[config.mk]
export PLATFORM = asap7
export DESIGN_NAME = nco_sweep_ctrl
export DESIGN_NICKNAME = d
export VERILOG_FILES = /design/src/rtl/nco_pkg.sv /design/src/rtl/nco_dwell_cnt.sv /design/src/rtl/nco_sweep_ctrl.sv
export SDC_FILE = /design/constraint.sdc
export NUM_CORES = 1
export LEC_CHECK = 0
export ABC_AREA = 0
export ABC_CLOCK_PERIOD_IN_PS = 420
export CORE_ASPECT_RATIO = 1.25
export CORE_MARGIN = 1
export CORE_UTILIZATION = 45
export CORNER = TC
export CTS_CLUSTER_SIZE = 28
export DETAILED_ROUTE_END_ITERATION = 7
export DONT_BUFFER_PORTS = 1
export PLACE_DENSITY_LB_ADDON = 0.25
export SYNTH_ARGS = -nofsm -noshare
export SYNTH_HDL_FRONTEND = slang
export SYNTH_SLANG_ARGS = --single-unit
[constraint.sdc]
# times in ps, capacitances in fF
create_clock -name clk -period 420 [get_ports clk]
set_input_delay 126 -clock clk [delete_from_list [all_inputs] [get_ports clk]]
set_output_delay 126 -clock clk [all_outputs]
set_load 10 [all_outputs]
[src/rtl/nco_pkg.sv]
// Shared NCO definitions: tuning-word width, sweep state encoding and the
// latched sweep configuration record.
package nco_pkg;

  localparam int STEP_SIZE   = 16;
  localparam int COUNT_WIDTH = 12;
  localparam int DWELL_WIDTH = 16;

  typedef enum logic [1:0] {
    IDLE  = 2'd0,
    PRIME = 2'd1,
    RUN   = 2'd2
  } sweep_state_t;

  typedef struct packed {
    logic [STEP_SIZE-1:0]   start_step;
    logic [STEP_SIZE-1:0]   delta_step;
    logic [COUNT_WIDTH-1:0] num_steps;
    logic [DWELL_WIDTH-1:0] dwell;
    logic                   repeat_en;
  } sweep_cfg_t;

endpackage

[src/rtl/nco_dwell_cnt.sv]
// Per-segment dwell counter; raises last on the final cycle of a segment and
// wraps to zero so the next segment starts counting immediately.
module nco_dwell_cnt #(
  parameter int DWELL_WIDTH = 16
) (
  input  logic                   clk,
  input  logic                   rst,
  input  logic                   clear,
  input  logic [DWELL_WIDTH-1:0] dwell_eff,
  output logic                   last
);

  logic [DWELL_WIDTH-1:0] count;

  assign last = (count == dwell_eff - DWELL_WIDTH'(1));

  always_ff @(posedge clk) begin
    if (rst || clear)
      count <= '0;
    else if (last)
      count <= '0;
    else
      count <= count + DWELL_WIDTH'(1);
  end

endmodule

[src/rtl/nco_sweep_ctrl.sv]
// Stepped linear frequency sweep sequencer driving the NCO tuning word, with
// a one-cycle phase-reset prime at sweep start and optional continuous repeat.
module nco_sweep_ctrl #(
  parameter int STEP_SIZE   = nco_pkg::STEP_SIZE,
  parameter int COUNT_WIDTH = nco_pkg::COUNT_WIDTH,
  parameter int DWELL_WIDTH = nco_pkg::DWELL_WIDTH
) (
  input  logic                   clk,
  input  logic                   rst,
  input  logic                   start,
  input  logic                   abort,
  input  logic                   repeat_en,
  input  logic [STEP_SIZE-1:0]   start_step,
  input  logic [STEP_SIZE-1:0]   delta_step,
  input  logic [COUNT_WIDTH-1:0] num_steps,
  input  logic [DWELL_WIDTH-1:0] dwell,
  output logic [STEP_SIZE-1:0]   step,
  output logic                   nco_rst,
  output logic                   busy,
  output logic                   done,
  output logic [COUNT_WIDTH-1:0] seg_idx
);

  import nco_pkg::*;

  sweep_state_t           state;
  sweep_cfg_t             cfg;
  logic [DWELL_WIDTH-1:0] dwell_eff;
  logic [COUNT_WIDTH-1:0] num_eff;
  logic                   dwell_last;
  logic                   seg_last;

  // Zero-length dwell or segment count behaves as one.
  assign dwell_eff = (cfg.dwell == '0) ? DWELL_WIDTH'(1) : cfg.dwell;
  assign num_eff   = (cfg.num_steps == '0) ? COUNT_WIDTH'(1) : cfg.num_steps;
  assign seg_last  = (seg_idx == num_eff - COUNT_WIDTH'(1));

  nco_dwell_cnt #(
    .DWELL_WIDTH(DWELL_WIDTH)
  ) u_dwell_cnt (
    .clk       (clk),
    .rst       (rst),
    .clear     (state != RUN),
    .dwell_eff (dwell_eff),
    .last      (dwell_last)
  );

  always_ff @(posedge clk) begin
    if (rst) begin
      state   <= IDLE;
      cfg     <= '0;
      step    <= '0;
      nco_rst <= 1'b0;
      busy    <= 1'b0;
      done    <= 1'b0;
      seg_idx <= '0;
    end else begin
      done    <= 1'b0;
      nco_rst <= 1'b0;
      case (state)
        IDLE: begin
          if (start && !abort) begin
            cfg <= '{start_step: start_step, delta_step: delta_step,
                     num_steps: num_steps, dwell: dwell, repeat_en: repeat_en};
            state   <= PRIME;
            nco_rst <= 1'b1;
            busy    <= 1'b1;
            step    <= start_step;
            seg_idx <= '0;
          end
        end
        PRIME: begin
          if (abort) begin
            state   <= IDLE;
            step    <= '0;
            busy    <= 1'b0;
            seg_idx <= '0;
          end else begin
            state <= RUN;
          end
        end
        RUN: begin
          if (abort) begin
            state   <= IDLE;
            step    <= '0;
            busy    <= 1'b0;
            seg_idx <= '0;
          end else if (dwell_last) begin
            if (!seg_last) begin
              step    <= step + cfg.delta_step;
              seg_idx <= seg_idx + COUNT_WIDTH'(1);
            end else if (cfg.repeat_en) begin
              // Repeat restarts the word without re-priming, keeping phase continuous.
              step    <= cfg.start_step;
              seg_idx <= '0;
            end else begin
              state   <= IDLE;
              done    <= 1'b1;
              busy    <= 1'b0;
              step    <= '0;
              seg_idx <= '0;
            end
          end
        end
        default: begin
          state   <= IDLE;
          step    <= '0;
          busy    <= 1'b0;
          seg_idx <= '0;
        end
      endcase
    end
  end

endmodule

Word-level counts from Yosys, hierarchy flattened
Cells that the tools add are included. W data, S select, Z words.

Register bits: 110. Input bits: 65.

Add/sub/neg operators: 5. Eq/ne operators: 10. Multiplexer cells: 31. Bitwise operators: 4. Reduce and logical (&&, ||, !) cells: 13.

Operators by type and width (number): $mux W16 (7); $mux W12 (6); $pmux W16 S3 (1); $pmux W12 S3 (1); $add A16 B1 Y16 const B (1); $add A16 B16 Y16 (1); $eq A16 B16 Y1 (1); $logic_not A16 Y1 (1); $sub A16 B1 Y16 const B (1); $add A12 B1 Y12 const B (1); $eq A12 B12 Y1 (1); $logic_not A12 Y1 (1); $mux W2 (6); $sub A12 B1 Y12 const B (1); $ne A3 B3 Y1 const B (3); $mux W1 (8); $ne A2 B2 Y1 const B (3); $pmux W2 S3 (1); $reduce_and A5 Y1 (1); $reduce_or A5 Y1 (1); $not A1 Y1 (4); $reduce_and A4 Y1 (1); $reduce_or A2 Y1 (2); $pmux W1 S3 (1); 8 further kinds (8).

Longest topological paths before layout
Gate-level depths: netlist of the first run.

Depth after elaboration: 8. Depth in mapped cells: 12. Mapped depth without buffers: 11.

Cells and area by module
A second synthesis of the first run with hierarchy kept.

Cell total of the unflattened synthesis: 723. Area, all modules: 96.286 µm².

Modules (own cells, without submodules): nco_sweep_ctrl (times used 1, cells each 590, area an instance 78.193 µm², seq. area each 27.410 µm²); nco_dwell_cnt (times used 1, cells each 133, area an instance 18.094 µm², seq. area each 4.666 µm²).

Worst setup path after synthesis of the first run
OpenSTA, ideal clock, no wires.

Path type: register to register. Start point: register step[1]. End point: register step[14]. Setup time: 21.6 ps. Arrival: 425.4 ps. Setup slack: -27.0 ps. Stages on the path, launching flop included: 12. Buffers on the path: 0. Period minus slack after synthesis: 447.0 ps. Path through: DFFHQNx1 > INVx1 > FAx1 > MAJx2 > AO21x1 > AO221x1 > AO32x1 > OR5x1 > AND3x1 > AO21x1 > AO32x1 > AOI221x1.

Cells in the longest elaborated chain, start to end: 5.

RTL lines: from (decl) (RTL line nco_sweep_ctrl.sv:17) `output logic [STEP_SIZE-1:0] step,`; from (signal assigned) (RTL line nco_sweep_ctrl.sv:68) `step <= start_step;`; from (signal assigned) (RTL line nco_sweep_ctrl.sv:90) `step <= step + cfg.delta_step;`; from (signal assigned) (RTL line nco_sweep_ctrl.sv:94) `step <= cfg.start_step;`; $add A16 B16 Y16 (RTL line nco_sweep_ctrl.sv:90); $mux W16 (RTL line nco_sweep_ctrl.sv:89) `if (!seg_last) begin`; $mux W16 (RTL line nco_sweep_ctrl.sv:88) `end else if (dwell_last) begin`; $mux W16 (RTL line nco_sweep_ctrl.sv:83) `if (abort) begin`; $pmux W16 S3 (RTL line nco_sweep_ctrl.sv:60) `case (state)`.

Every way passes these cells. The select of a mux whose other input is x is not followed. A chain may end at the register's enable or synchronous reset.

Worst setup path in the final report of the first run
Start point: register cfg[6] (netlist bit). End point: register seg_idx[9].

Cells in the longest elaborated chain, start to end: 6.

RTL lines: from (decl) (RTL line nco_sweep_ctrl.sv:27) `sweep_cfg_t cfg;`; from (signal assigned) (RTL line nco_sweep_ctrl.sv:63) `cfg <= '{start_step: start_step, delta_step: delta_step,`; $logic_not A16 Y1 (RTL line nco_sweep_ctrl.sv:34) `assign dwell_eff = (cfg.dwell == '0) ? DWELL_WIDTH'(1) : cfg.dwell;`; $mux W16 (*) (RTL line nco_sweep_ctrl.sv:34); $sub A16 B1 Y16 (*) (RTL line nco_dwell_cnt.sv:15) `assign last = (count == dwell_eff - DWELL_WIDTH'(1));`; $eq A16 B16 Y1 (*) (RTL line nco_dwell_cnt.sv:15); $ne A3 B3 Y1 (no source line) (*); $reduce_and A3 Y1 (no source line) (*); to (signal assigned) (RTL line nco_sweep_ctrl.sv:91) `seg_idx <= seg_idx + COUNT_WIDTH'(1);`; to (decl) (RTL line nco_sweep_ctrl.sv:21) `output logic [COUNT_WIDTH-1:0] seg_idx`.

Mark *: on every way between the ends. The rest lies on a longest branch, timed or not.

==> run metrics, run 1 <==
CP Class=flip-flop to flip-flop; Total GRT Usage=8.91%; Reg clk slew, reported paths=33 ps; share of layout cells above drive strength 1=38.1%; worst slack, placed=-0.887 ps; Hold Vio Cnt, Final=0; Hold Path Origin=rst; startpoint types=flip-flop; Clk pwr share=21.5%; core area=227 um2; most frequent cells in the layout=DFFHQNx1 (110), NAND2x1 (96), OA211x2 (90); total gr overflow=0; chip width=15.6 um; first-pass GRT wire length=3.44 mm; yosys warns=1; Netlist cell types=37; via count=7486; Routed Antenna Nets=0; Seq/Total Area, Yosys=30.8%; Ports=96; skew final=5.89 ps; FF-to-FF Start=cfg[6]; area leader, netlist=DFFHQNx1; M3 Wirelength=1.16 mm; DR iter-0 viols=159; fin nets=904; post-synthesis register bit count=110; Root Driver=BUFx4; Critical R2R Capture=seg_idx[9]; Mapped Nets=882; Hold WC Path Type=primary input to flip-flop; crit path max fanout=8; pin count of the biggest net entering global routing=86; sequential power share=42.8%; vias in the first global route=6873; switching share of power=33.8%; Via density=7.75; Lkg Pwr=98.5 nW; Max transition margin=61.1%; Pwr Density=7590 mW/mm2; Worst setup endpoint=seg_idx[9]; crit path DAT=472 ps; Starting Density=45.9%; Routed WL=2.24 mm; I/O Buffers=0; top cell type's share of synthesized area=30.8%; M4 WL=167 um; worst hold slack=47.7 ps; Die Ht=19.0 um; CP required=477 ps; Crit. End Element=flip-flop; area of the mapped netlist=104 um2; FMAX=2410 MHz; Post-DP Area=108 um2; Routability Congestion=0.559; Post-Synthesis Cells=816; area delta synth->final=7.31%; VDD IR max=3.06 mV; Core Util, Final=49.2%; fin worst setup slack=4.71 ps; CTS tree=done; Reg2Reg Depth=11; Critical Path Source=cfg[6]; # rows=62; Final Cell Area=112 um2; # setup viols final=0; most common cell after layout, fill and taps aside=DFFHQNx1; WL M2=810 um; MaxCap Viol Count=0; antenna cell count=0; top post-synthesis cells by area=DFFHQNx1 (31%), OA211x2 (10%), NAND2x1 (8.1%), XNOR2x2 (7.1%), BUFx2 (3.6%); status=finished clean; syn_area_per_cell=0.128 um2; Inserted Clock Buffers=9; cts hold-fix bufs=0; first-pass iteration count of the detailed router=4; clock tree buffer depth=2; Tcrit/Tclk final=98.9%; Worst Tran Pin Value=125 ps; Clock Latency Late Sink=70 ps; Final Critical Period=415 ps; drt drc=0; die footprint=297 um2; # clock sinks=110; hpwl dp=1.67 mm; Net Switching=0.000287 W; setup TNS=0 ps; WL/cell=2.32 um; depth of the CTS H-tree=3; max-slew violations=0; proportion of power drawn by combinational gates=35.7%; RSZ-0062 raised after global routing=true; Internal=0.000561 W; R2R setup slack=5 ps
-- power by group through the flow --
| stage | clock, W | sequential, W | combinational [W] |
|---|---|---|---|
| 2_1_floorplan | 0 | 0.000371 | 0.000267 |
| 3_3_place_gp | 0 | 0.000376 | 0.000289 |
| 3_5_place_dp | 0 | 0.000377 | 0.000292 |
| 4_1_cts | 0.000184 | 0.000363 | 0.000294 |
| 5_1_grt | 0.000192 | 0.000365 | 0.000316 |
| 6_report | 0.000182 | 0.000363 | 0.000303 |
-- cells in the mapped netlist, drive strengths merged --
cell    count
OR2        26
XOR2       18
AOI211      7
OA21       10
AND4       21
OAI22       1
BUF        64
AOI21      20
AO21       42
OR3        36
OA222       1
XNOR2      46
MAJ         8
OAI21      18
OR4        13
INV        65
AND2       19
AO32        2
NOR2       11
NAND3      11
AO221      10
OR5        11
NAND2      98
OA211      90
AOI221      2
DFFHQN    110
AND3       37
AO22        6
AOI22       3
FA          1
AO31        4
AND5        5
-- critical path, stage by stage (launching register included) --
cell	delay [ps]
DFFHQNx1	64
AND4x2	51
BUFx6f	24
AND2x2	24
AND4x1	34
XNOR2x2	27
AND5x1	41
AO31x2	31
NAND2x2	16
BUFx6f	23
OR5x1	49
AOI21x1	15
-- flip-flops by register name, indices dropped and copies added, names as in the netlist --
signal	flops
cfg	61
u_dwell_cnt.count	16
step	16
done	1
nco_rst	1
busy	1
seg_idx	12
state	2
-- repair_timing --
action	CTS	global route
gates cloned	0	3
setup buffers	1	13
pin swaps	0	9
hold endpoints to repair	0	0
gates resized for setup	2	6
setup endpoints to repair	5	26
-- through the flow --
stage / cells / total power [W]
floorplan: 816 / 0.000638
global placement: 934 / 0.000665
detailed placement: 934 / 0.000669
CTS: 950 / 0.000841
global route: 966 / 0.000872
finish: 966 / 0.000848
-- final cells by class --
type                       count  area (um2)
timing repair buffer          73        6.91
sequential                   110        32.1
clock inverter                 3       0.306
inverter                      65        2.87
tap                          124        3.62
clock buffer                  12        1.55
fill                        1137         115
multi-input combinational    579        64.4
-- per-layer routing --
layer	track usage [%]	up-vias	part of all wire, %
M7	0	-	0
M6	0	0	0
M5	3.29	0	4.8
M4	2.41	85	7.4
M1	-	2936	-
M3	19.1	382	52
M2	18.5	4083	36
-- worst min path at each step --
stage,endpoint,slack (ps),depth (start not counted)
floorplan,step[3],66,1
global placement,u_dwell_cnt.count[8],69,2
detailed placement,u_dwell_cnt.count[8],70,2
CTS,step[7],46,1
global route,step[7],42,1
finish,step[7],48,1
-- kinds of logic after synthesis --
| group | count (synthesis) | share of synthesized area (%) |
|---|---|---|
| AO/OA/AOI/OAI | 216 | 24.4 |
| adder cells (fa/ha/maj) | 9 | 1.20 |
| AND/OR/NAND/NOR | 288 | 26.0 |
| buffers and inverters | 129 | 7.67 |
| flip-flops | 110 | 30.8 |
| XOR/XNOR | 64 | 9.86 |
Note: power is estimated with default switching activity, not from simulation.
==> run 2: changes to the inputs <==
Settings changed: MAX_ROUTING_LAYER from default to M5.
==> run metrics, run 2 (synthesized netlist as in run 1, its figures left out) <==
CP Class=flip-flop to flip-flop; crit path max fanout=8; worst slack, placed=2.11 ps; Final Critical Period=415 ps; hpwl dp=1.68 mm; share of layout cells above drive strength 1=38.1%; Lkg Pwr=98.6 nW; fin worst setup slack=4.65 ps; # clock sinks=110; Routed Antenna Nets=0; Max transition margin=60.2%; area delta synth->final=7.27%; Worst Tran Pin Value=127 ps; Hold Vio Cnt, Final=0; via count=7465; slowest CP cell=DFFHQNx1; WL/cell=2.36 um; worst path cell trace=AND3x2, AND4x2, OR4x2, AND4x1, AND5x1, AO31x2, NAND2x2, BUFx6f, OR5x1, AOI21x1; total gr overflow=0; core area=227 um2; CP peak stage delay=73 ps; number of stages on the worst hold path=1; Routed WL=2.27 mm; Starting Density=45.9%; # rows=62; first-pass GRT wire length=3.50 mm; CP required=474 ps; chip width=15.6 um; max reg flops=61; RSZ-0062 raised after global routing=true; status=finished clean; first-pass iteration count of the detailed router=4; Inserted Clock Buffers=9; DR iter-0 viols=166; skew final=5.54 ps; logic depth of the worst setup path including buffers=10; Final Cell Area=112 um2; Tcrit/Tclk final=98.9%; WP buf/inv=1; crit path DAT=469 ps; MaxCap Viol Count=0; Top Registers=cfg: 61 flops, step: 16 flops, u_dwell_cnt.count: 16 flops; Hold WC Path Type=primary input to flip-flop; Root Driver=BUFx4; Die Ht=19.0 um; Top reg by flops=cfg; Routability Congestion=0.600; Crit. End Element=flip-flop; Reg clk slew, reported paths=32 ps; depth of the CTS H-tree=3; Clock Latency Late Sink=69 ps; max-slew violations=0; most frequent cells in the layout=DFFHQNx1 (110), NAND2x1 (96), OA211x2 (90); CTS tree=done; die footprint=297 um2; fin nets=900; Ports=96; Pwr Density=7680 mW/mm2; antenna cell count=0; vias in the first global route=6937; clock tree buffer depth=2; I/O Buffers=0; Total GRT Usage=11.8%; drt drc=0; Reg2Reg Depth=10; startpoint types=flip-flop; Post-DP Area=108 um2; pin count of the biggest net entering global routing=88; most common cell after layout, fill and taps aside=DFFHQNx1; FMAX=2410 MHz; Via density=7.75; CP top delay family=simple AND/OR/NAND/NOR gates; VDD IR max=2.18 mV; # setup viols final=0
[run 2: repair_timing]
action | 4_1_cts | 5_1_grt
setup buffers | 0 | 11
endpoints found under the setup margin | 0 | 38
gates resized for setup | 0 | 11
hold buffers | 0 | 0
[run 2: through the flow]
stage | hold slack [ps] | instances | power (W) | TNS, ps | utilization, %
final | 48.1 | 963 | 0.000858 | 0 | 49.2
after CTS | 47.0 | 950 | 0.000849 | 0 | 48.6
after floorplan | 66.4 | 816 | 0.000638 | 0 | -
after global routing | 44.3 | 963 | 0.000882 | -3.41 | 49.2
after detailed placement | 70.7 | 934 | 0.000669 | 0 | 47.7
after global placement | 69.3 | 934 | 0.000665 | 0 | 47.7
[run 2: report_power, final]
group | internal [W] | total, W | switching, W
logic | 0.000151 | 0.000305 | 0.000154
registers | 0.000337 | 0.000362 | 0.0000253
clock network | 0.0000867 | 0.000191 | 0.000104
total | 0.000575 | 0.000858 | 0.000283
[run 2: final cells by class]
| class | instances | area (um2) |
|---|---|---|
| fill | 1162 | 115 |
| multi-input combinational | 578 | 64.4 |
| sequential | 110 | 32.1 |
| timing repair buffer | 70 | 6.71 |
| tap | 124 | 3.62 |
| inverter | 65 | 2.87 |
| clock buffer | 15 | 1.94 |
| clock inverter | 1 | 0.0729 |
[run 2: layer usage]
| layer | vias up | global-route usage (%) | wire [um] |
|---|---|---|---|
| M5 | 0 | 2.95 | 89 |
| M3 | 328 | 19.9 | 1200 |
| M6 | 0 | - | 0 |
| M2 | 4138 | 18.3 | 816 |
| M4 | 73 | 2.78 | 165 |
| M7 | - | - | 0 |
| M1 | 2926 | - | - |
[run 2: worst paths after layout]
check	from	to	slack, ps
setup / recovery	cfg[9]	seg_idx[9]	5
hold / removal	rst	step[7]	48
setup reg to reg	cfg[9]	seg_idx[9]	5
hold reg to reg	u_dwell_cnt.count[7]	u_dwell_cnt.count[8]	70
[run 2: worst register-to-register path: stages, from the launching register on]
cell and delay (ps):
DFFHQNx1 73, AND3x2 43, AND4x2 52, OR4x2 27
AND4x1 29, AND5x1 41, AO31x2 31, NAND2x2 17
BUFx6f 24, OR5x1 52, AOI21x1 14
